===== src/rtl/gate_window_sequencer.sv =====
// Gate-window timebase for the frequency meter: opens Gate for GATE_CYCLES, pulses Latch, then holds.
// Optional AUTO_RESTART_EN: HOLD rolls straight back into GATE until Stop is seen.
module gate_window_sequencer #(
  parameter int GATE_CYCLES = 1000,
  parameter int HOLD_CYCLES = 4,
  parameter int TIMER_SIZE  = 16,
  parameter int MEAS_SIZE   = 8
) (
  input  logic                 Clk,
  input  logic                 Reset,
  input  logic                 Start,
  input  logic                 Stop,
  output logic                 Gate,
  output logic                 Latch,
  output logic                 Busy,
  output logic [MEAS_SIZE-1:0] MeasCount
);

  typedef enum logic [1:0] {IDLE, GATE, LATCH, HOLD} state_t;

  localparam logic [TIMER_SIZE-1:0] GATE_LAST = TIMER_SIZE'(GATE_CYCLES - 1);
  localparam logic [TIMER_SIZE-1:0] HOLD_LAST = TIMER_SIZE'(HOLD_CYCLES - 1);

  state_t                state, state_nx;
  logic [TIMER_SIZE-1:0] timer, timer_nx;
  logic [MEAS_SIZE-1:0]  meas_nx;
  logic                  startq, start_rise;
  logic                  gate_nx, latch_nx, busy_nx;

  assign start_rise = Start & ~startq;

  // Falling-edge state so Gate/Latch settle half a period before the counter's rising edge.
  always_ff @(negedge Clk or posedge Reset) begin
    if (Reset) begin
      state     <= IDLE;
      timer     <= '0;
      startq    <= 1'b0;
      MeasCount <= '0;
      Gate      <= 1'b0;
      Latch     <= 1'b0;
      Busy      <= 1'b0;
    end else begin
      state     <= state_nx;
      timer     <= timer_nx;
      startq    <= Start;
      MeasCount <= meas_nx;
      Gate      <= gate_nx;
      Latch     <= latch_nx;
      Busy      <= busy_nx;
    end
  end

  always_comb begin
    state_nx = state;
    timer_nx = timer;
    meas_nx  = MeasCount;
    case (state)
      IDLE: begin
        if (start_rise && !Stop) begin
          state_nx = GATE;
          timer_nx = '0;
        end
      end
      GATE: begin
        if (Stop)                    state_nx = IDLE;
        else if (timer == GATE_LAST) state_nx = LATCH;
        else                         timer_nx = timer + TIMER_SIZE'(1);
      end
      LATCH: begin
        // An abort during the latch period must not count the window.
        if (Stop) state_nx = IDLE;
        else begin
          state_nx = HOLD;
          timer_nx = '0;
          meas_nx  = MeasCount + MEAS_SIZE'(1);
        end
      end
      HOLD: begin
        if (Stop) state_nx = IDLE;
        else if (timer == HOLD_LAST) begin
`ifdef AUTO_RESTART_EN
          state_nx = GATE;
          timer_nx = '0;
`else
          state_nx = IDLE;
`endif
        end else timer_nx = timer + TIMER_SIZE'(1);
      end
      default: state_nx = IDLE;
    endcase
  end

  // Outputs decoded from the next state so they register on the same edge as the state.
  always_comb begin
    gate_nx  = (state_nx == GATE);
    latch_nx = (state_nx == LATCH);
    busy_nx  = (state_nx != IDLE);
  end

endmodule


===== config.mk =====
export PLATFORM = asap7
export DESIGN_NAME = gate_window_sequencer
export DESIGN_NICKNAME = d
export VERILOG_FILES = /design/src/rtl/gate_window_sequencer.sv
export SDC_FILE = /design/constraint.sdc
export NUM_CORES = 1
export LEC_CHECK = 0
export CORE_AREA = 1 1 8.3 8.5
export CORNER = TC
export CTS_BUF_LIST = BUFx8_ASAP7_75t_R
export DETAILED_ROUTE_END_ITERATION = 8
export DIE_AREA = 0 0 9.3 9.5
export DONT_BUFFER_PORTS = 1
export SYNTH_ARGS = -nofsm -noshare
export SYNTH_HDL_FRONTEND = slang
export SYNTH_SLANG_ARGS = --single-unit

===== constraint.sdc =====
# times in ps, capacitances in fF
create_clock -name Clk -period 410 [get_ports Clk]
set_input_delay 20.5 -clock Clk [delete_from_list [all_inputs] [get_ports Clk]]
set_output_delay 20.5 -clock Clk [all_outputs]
set_load 2 [all_outputs]

==> results.yml, run 1 <==
placed_design:
  place_congestion: 0.562
  post-place-cells: 239
  io_buffers: 0
  place_hpwl_um: 293
  placed_area_um2: 26.3
power_and_ir_drop:
  peakVddDrop_mv: 1.80
  p_leak_uw: 0.0195
  p_per_area_nw_per_um2: 7720
clock_network:
  cts_hold_buf: 0
  htree_levels: 2
  clock_latency_ps: 62
  cts_buffers: 5
  cts_root_buf: "BUFx8"
  clkSinkCount: 30
  clk_pin_slew_worst_paths_ps: 11
  cts_resized: 0
  tritoncts: "done"
  cts_max_path_buffers: 2
  post-cts-setup-buffers: 0
worst_setup_path:
  crit_path_start: "MeasCount[3]"
  cp_top_family: "flip-flops"
  r2r_cells: 6
  crit_slowest_cell: "DFFASRHQNx1"
  r2r_start: "timer[0]"
  r2r_slack_ps: 63
  cp.arrival_ps: 368
  required_ps: 390
  rr_endpoint: "timer[14]"
  crit_end: "MeasCount[3]"
  start_kind: "flip-flop"
  crit_type: "flip-flop to primary output"
  cp_num_cells: 1
  cp_num_buf_inv: 1
  slowest_delay_ps: 70
  cp-end-kind: "primary output"
  cp_max_fo: 4
  worstPathCellList: "INVx1"
routing:
  m4_length_um: 39
  drt_iter0_drc: 34
  wl_m3_um: 204
  vias: 1657
  firstDrtPassIters: 3
  ant_nets: 0
  wl_per_cell_um: 1.47
  drc_errors: 0
  vias_per_cell: 6.00
  drt-total-wl_um: 406
  m2_length_um: 144
timing:
  slew_violations: 0
  relSlewSlack_pct: 71.4
  tightest_slew_ps: 91.5
  setup_viol: 0
  hold_viol: 0
  rsz0062_at_grt: "no"
  tns_ps: 0
  finClkSkew_ps: 3.87
finish:
  syn2layout_area_growth_pct: 24.5
  drive_above_1_share_pct: 20.3
  instances_no_fill: 276
  diodes: 0
  design_area_um2: 28.6
  nets: 225
  fillers: 285
die:
  floorplan.die_area_um2: 88.4
  start_util_pct: 43.5
  core_area_um2: 52.8
  core.rowCount: 27
  ioPinCount: 15
  chipHeight_um: 9.50
  die_width_um: 9.30
flow_run:
  drv_cap: 0
logic_synthesis:
  ys_seq_elements: 30
  netlist_instances: 151
  yosysUniqueCellTypes: 33
  ys_seq_area_share_pct: 49.6
  synth_ff_type: "DFFASRHQNx1"
  yosys_warnings: 1
  synth.avg_cell_area_um2: 0.152
  async_flop_share_pct: 100
  synth_area_um2: 22.9
hold_path:
  min_path_type: "flip-flop to flip-flop"
  hold_depth: 1
status:
  status: "finished clean"
global_routing:
  grt_max_degree: 31
  grt_pass1_vias: 1602
  grt_pass1_wl_um: 679
  grt-ovfl-total: 0
  grt_use_total_pct: 6.12
-- per-layer routing --
metal,up-vias,part of all wire (%),GRT usage [%]
M1,628,-,-
M2,916,35,11.5
M3,88,50,11.9
M4,25,9.6,3.17
M5,0,4.4,3.58
M6,0,0,0
M7,-,0,0
-- synth_stat cells, types with 3 or more instances --
cell type	instances	share of area, %
DFFASRHQNx1	30	50
INVx1	21	4.0
AND2x2	5	1.9
AND3x1	9	3.4
NOR2x1	3	1.1
AOI21x1	3	1.5
OAI21x1	14	7.1
OA21x2	3	1.3
XNOR2x2	6	4.2
AND4x1	3	1.3
OA211x2	4	2.0
OR3x1	16	6.1
OR4x1	5	2.2
OR2x2	4	1.5
-- report_power, final --
group | leakage [uW] | total [uW] | switching, uW | internal [uW]
sequential | 0.00467 | 75.1 | 8.24 | 66.9
combinational | 0.0127 | 31.7 | 18.2 | 13.5
clock | 0.00211 | 114 | 57.6 | 56.1
total | 0.0195 | 221 | 84.1 | 136
-- layout by cell type, fill, tap and decap left out, types with 5 or more instances in the layout --
cell type and instances:
OR3x1 16, AND3x1 9, DFFASRHQNx1 30, OAI21x1 14, TIEHIx1 30, BUFx8 5
BUFx3 9, AND2x2 5, INVx1 51, OR4x1 5, XNOR2x2 6
-- stage by stage --
step	hold slack, ps	utilization (%)	power (uW)	setup slack, ps
finish	70.0	54.2	221	22.0
global route	72.9	54.2	233	17.2
detailed placement	69.6	49.8	125	-18.5
CTS	69.6	54.2	221	21.5
floorplan	65.8	-	120	-13.6
global placement	69.2	49.8	124	-13.5
-- how the worst min path moves through the flow --
stage               end     start
4_1_cts        timer[8]  timer[8]
3_3_place_gp   timer[8]  timer[8]
3_5_place_dp   timer[8]  timer[8]
6_report       timer[8]  timer[8]
2_1_floorplan  timer[8]  timer[8]
5_1_grt        timer[2]  timer[2]
-- logic make-up after synthesis --
kind of cell | Yosys count | share of synthesized area (%)
and+or+nand+nor | 55 | 23.5
AOI/OAI and AO/OA | 31 | 15.9
DFF | 30 | 49.6
buffers and inverters | 28 | 6.61
xor gates and xnor gates | 6 | 4.19
other | 1 | 0.191
-- registers in the layout (all words and copies together) (netlist names) --
register / flops
startq: 1
Latch: 1
Gate: 1
MeasCount: 8
Busy: 1
timer: 16
state: 2
-- layout make-up --
| class | instances | area [um^2] | share of cell area [%] |
|---|---|---|---|
| Sequential cell | 30 | 11.4 | 39.8 |
| Multi-Input combinational cell | 92 | 10.0 | 35.1 |
| Tap cell | 54 | 1.57 | 5.51 |
| Clock inverter | 33 | 1.49 | 5.20 |
| Tie cell | 30 | 1.31 | 4.59 |
| Inverter | 22 | 1.01 | 3.52 |
| Timing Repair Buffer | 10 | 0.933 | 3.27 |
| Clock buffer | 5 | 0.875 | 3.06 |
No activity file was read; power rests on OpenSTA's default activity.
==> inputs of run 2 (changes only) <==
==> constraint.sdc (replaced) <==
# times in ps, capacitances in fF
create_clock -name Clk -period 400 [get_ports Clk]
set_input_delay 20 -clock Clk [delete_from_list [all_inputs] [get_ports Clk]]
set_output_delay 20 -clock Clk [all_outputs]
set_load 2 [all_outputs]
==> run 2 against run 1 <==
Sequential share of layout area grew 0.25 points. Core utilization shrank 0.33 points. Via count shrank 1.1%. Largest cell class unchanged. Highest routed layer unchanged. Die area is the same. Non-clock buffer count shrank 2. Register-to-register slack lost 11 ps. Clock skew grew 0.21 ps. First-iteration DRC count shrank 24%. Critical path depth is the same. Largest power group unchanged. Sequential cell count is the same.
==> results.yml, run 2 (synthesized netlist as in run 1, its figures left out) <==
status:
  status: "finished clean"
worst_setup_path:
  cp_num_buf_inv: 1
  cp_top_family: "flip-flops"
  slowest_delay_ps: 70
  worstPathCellList: "INVx1"
  r2r_slack_ps: 52
  rr_endpoint: "timer[3]"
  r2r_cells: 7
  crit_slowest_cell: "DFFASRHQNx1"
  cp.arrival_ps: 360
  r2r_start: "timer[0]"
  crit_type: "flip-flop to primary output"
  cp_num_cells: 1
  cp_max_fo: 4
  start_kind: "flip-flop"
  required_ps: 380
  cp-end-kind: "primary output"
routing:
  vias: 1638
  vias_per_cell: 5.98
  firstDrtPassIters: 3
  wl_per_cell_um: 1.43
  drt-total-wl_um: 391
  drc_errors: 0
  ant_nets: 0
  drt_iter0_drc: 26
clock_network:
  cts_resized: 0
  cts_buffers: 5
  clk_pin_slew_worst_paths_ps: 11
  clkSinkCount: 30
  cts_root_buf: "BUFx8"
  cts_max_path_buffers: 2
  tritoncts: "done"
  clock_latency_ps: 61
  post-cts-setup-buffers: 0
  htree_levels: 2
  cts_hold_buf: 0
placed_design:
  io_buffers: 0
  pre_cts_slack_ps: -24.0
  place_hpwl_um: 280
  place_congestion: 0.565
power_and_ir_drop:
  p_leak_uw: 0.0192
  p_per_area_nw_per_um2: 7890
  peakVddDrop_mv: 1.96
timing:
  slew_violations: 0
  setup_viol: 0
  rsz0062_at_grt: "no"
  relSlewSlack_pct: 72.2
  hold_viol: 0
  finClkSkew_ps: 4.07
  tightest_slew_ps: 89.0
  setup_slack_ps: 19.7
die:
  chipHeight_um: 9.50
  start_util_pct: 43.5
  ioPinCount: 15
  core.rowCount: 27
  floorplan.die_area_um2: 88.4
  die_width_um: 9.30
  core_area_um2: 52.8
global_routing:
  grt_use_total_pct: 5.94
  grt_pass1_vias: 1603
  grt_pass1_wl_um: 679
  grt-ovfl-total: 0
  grt_max_degree: 31
hold_path:
  min_path_type: "flip-flop to flip-flop"
  hold_end: "timer[8]"
  hold_depth: 1
  hp-start: "timer[8]"
finish:
  nets: 223
  top_register: "timer"
  final_util_pct: 53.8
  largest_reg_flops: 16
  drive_above_1_share_pct: 19.5
  diodes: 0
  fillers: 304
  layout_commonest_cell: "INVx1"
  reg_top3: "timer x16, MeasCount x8, state x2"
  syn2layout_area_growth_pct: 23.8
  layout_common_cells: "INVx1 (51), DFFASRHQNx1 (30), TIEHIx1 (30), OR3x1 (16), OAI21x1 (14)"
flow_run:
  drv_cap: 0
run 2: cell count changes in the layout (fill, tap and decap cells not counted), sizes merged:
cell / before / now
BUF: 15 / 13
run 2: worst max-delay path by stage:
stage	start	to
after floorplan	Stop	MeasCount[7]
after global placement	Stop	timer[11]
after detailed placement	Stop	timer[11]
after CTS	MeasCount[3]	MeasCount[3]
after global routing	MeasCount[3]	MeasCount[3]
final	MeasCount[3]	MeasCount[3]
run 2: metrics by stage:
step	hold WS [ps]	instance area (um^2)	std cells	setup TNS [ps]	total power, uW
global placement	69.6	26.1	237	-193	126
global route	72.3	28.4	274	0	237
finish	70.6	28.4	274	0	224
floorplan	65.8	24.3	180	-132	123
CTS	70.0	28.4	274	0	225
detailed placement	70.4	26.1	237	-250	127
run 2: power by group:
part	leakage, uW	switching (uW)	internal [uW]
sequential	0.00467	8.26	68.5
clock	0.00211	57.7	57.5
combinational	0.0124	18.7	13.2
run 2: area by class of cell:
class | count | area (um^2) | area share, %
Sequential cell | 30 | 11.4 | 40.0
Multi-Input combinational cell | 92 | 10.0 | 35.3
Tap cell | 54 | 1.57 | 5.54
Clock inverter | 33 | 1.49 | 5.24
Tie cell | 30 | 1.31 | 4.62
Inverter | 22 | 1.01 | 3.54
Clock buffer | 5 | 0.875 | 3.08
Timing Repair Buffer | 8 | 0.758 | 2.67
run 2: worst reg2reg max path: stages, from the launching register on:
cell,delay [ps]
DFFASRHQNx1,78
OR3x2,55
OR4x1,48
OA21x2,34
NOR3x2,24
BUFx3,39
OR3x1,25
AND3x1,24
run 2: routing by layer:
layer / part of all wire, % / routed length [um] / GRT usage (%) / up-vias
M1: - / - / - / 624
M2: 35 / 138 / 10.7 / 896
M3: 51 / 198 / 11.8 / 100
M4: 11 / 43 / 4.09 / 18
M5: 2.8 / 11 / 2.65 / 0
M6: 0 / 0 / 0 / 0
M7: 0 / 0 / 0 / -
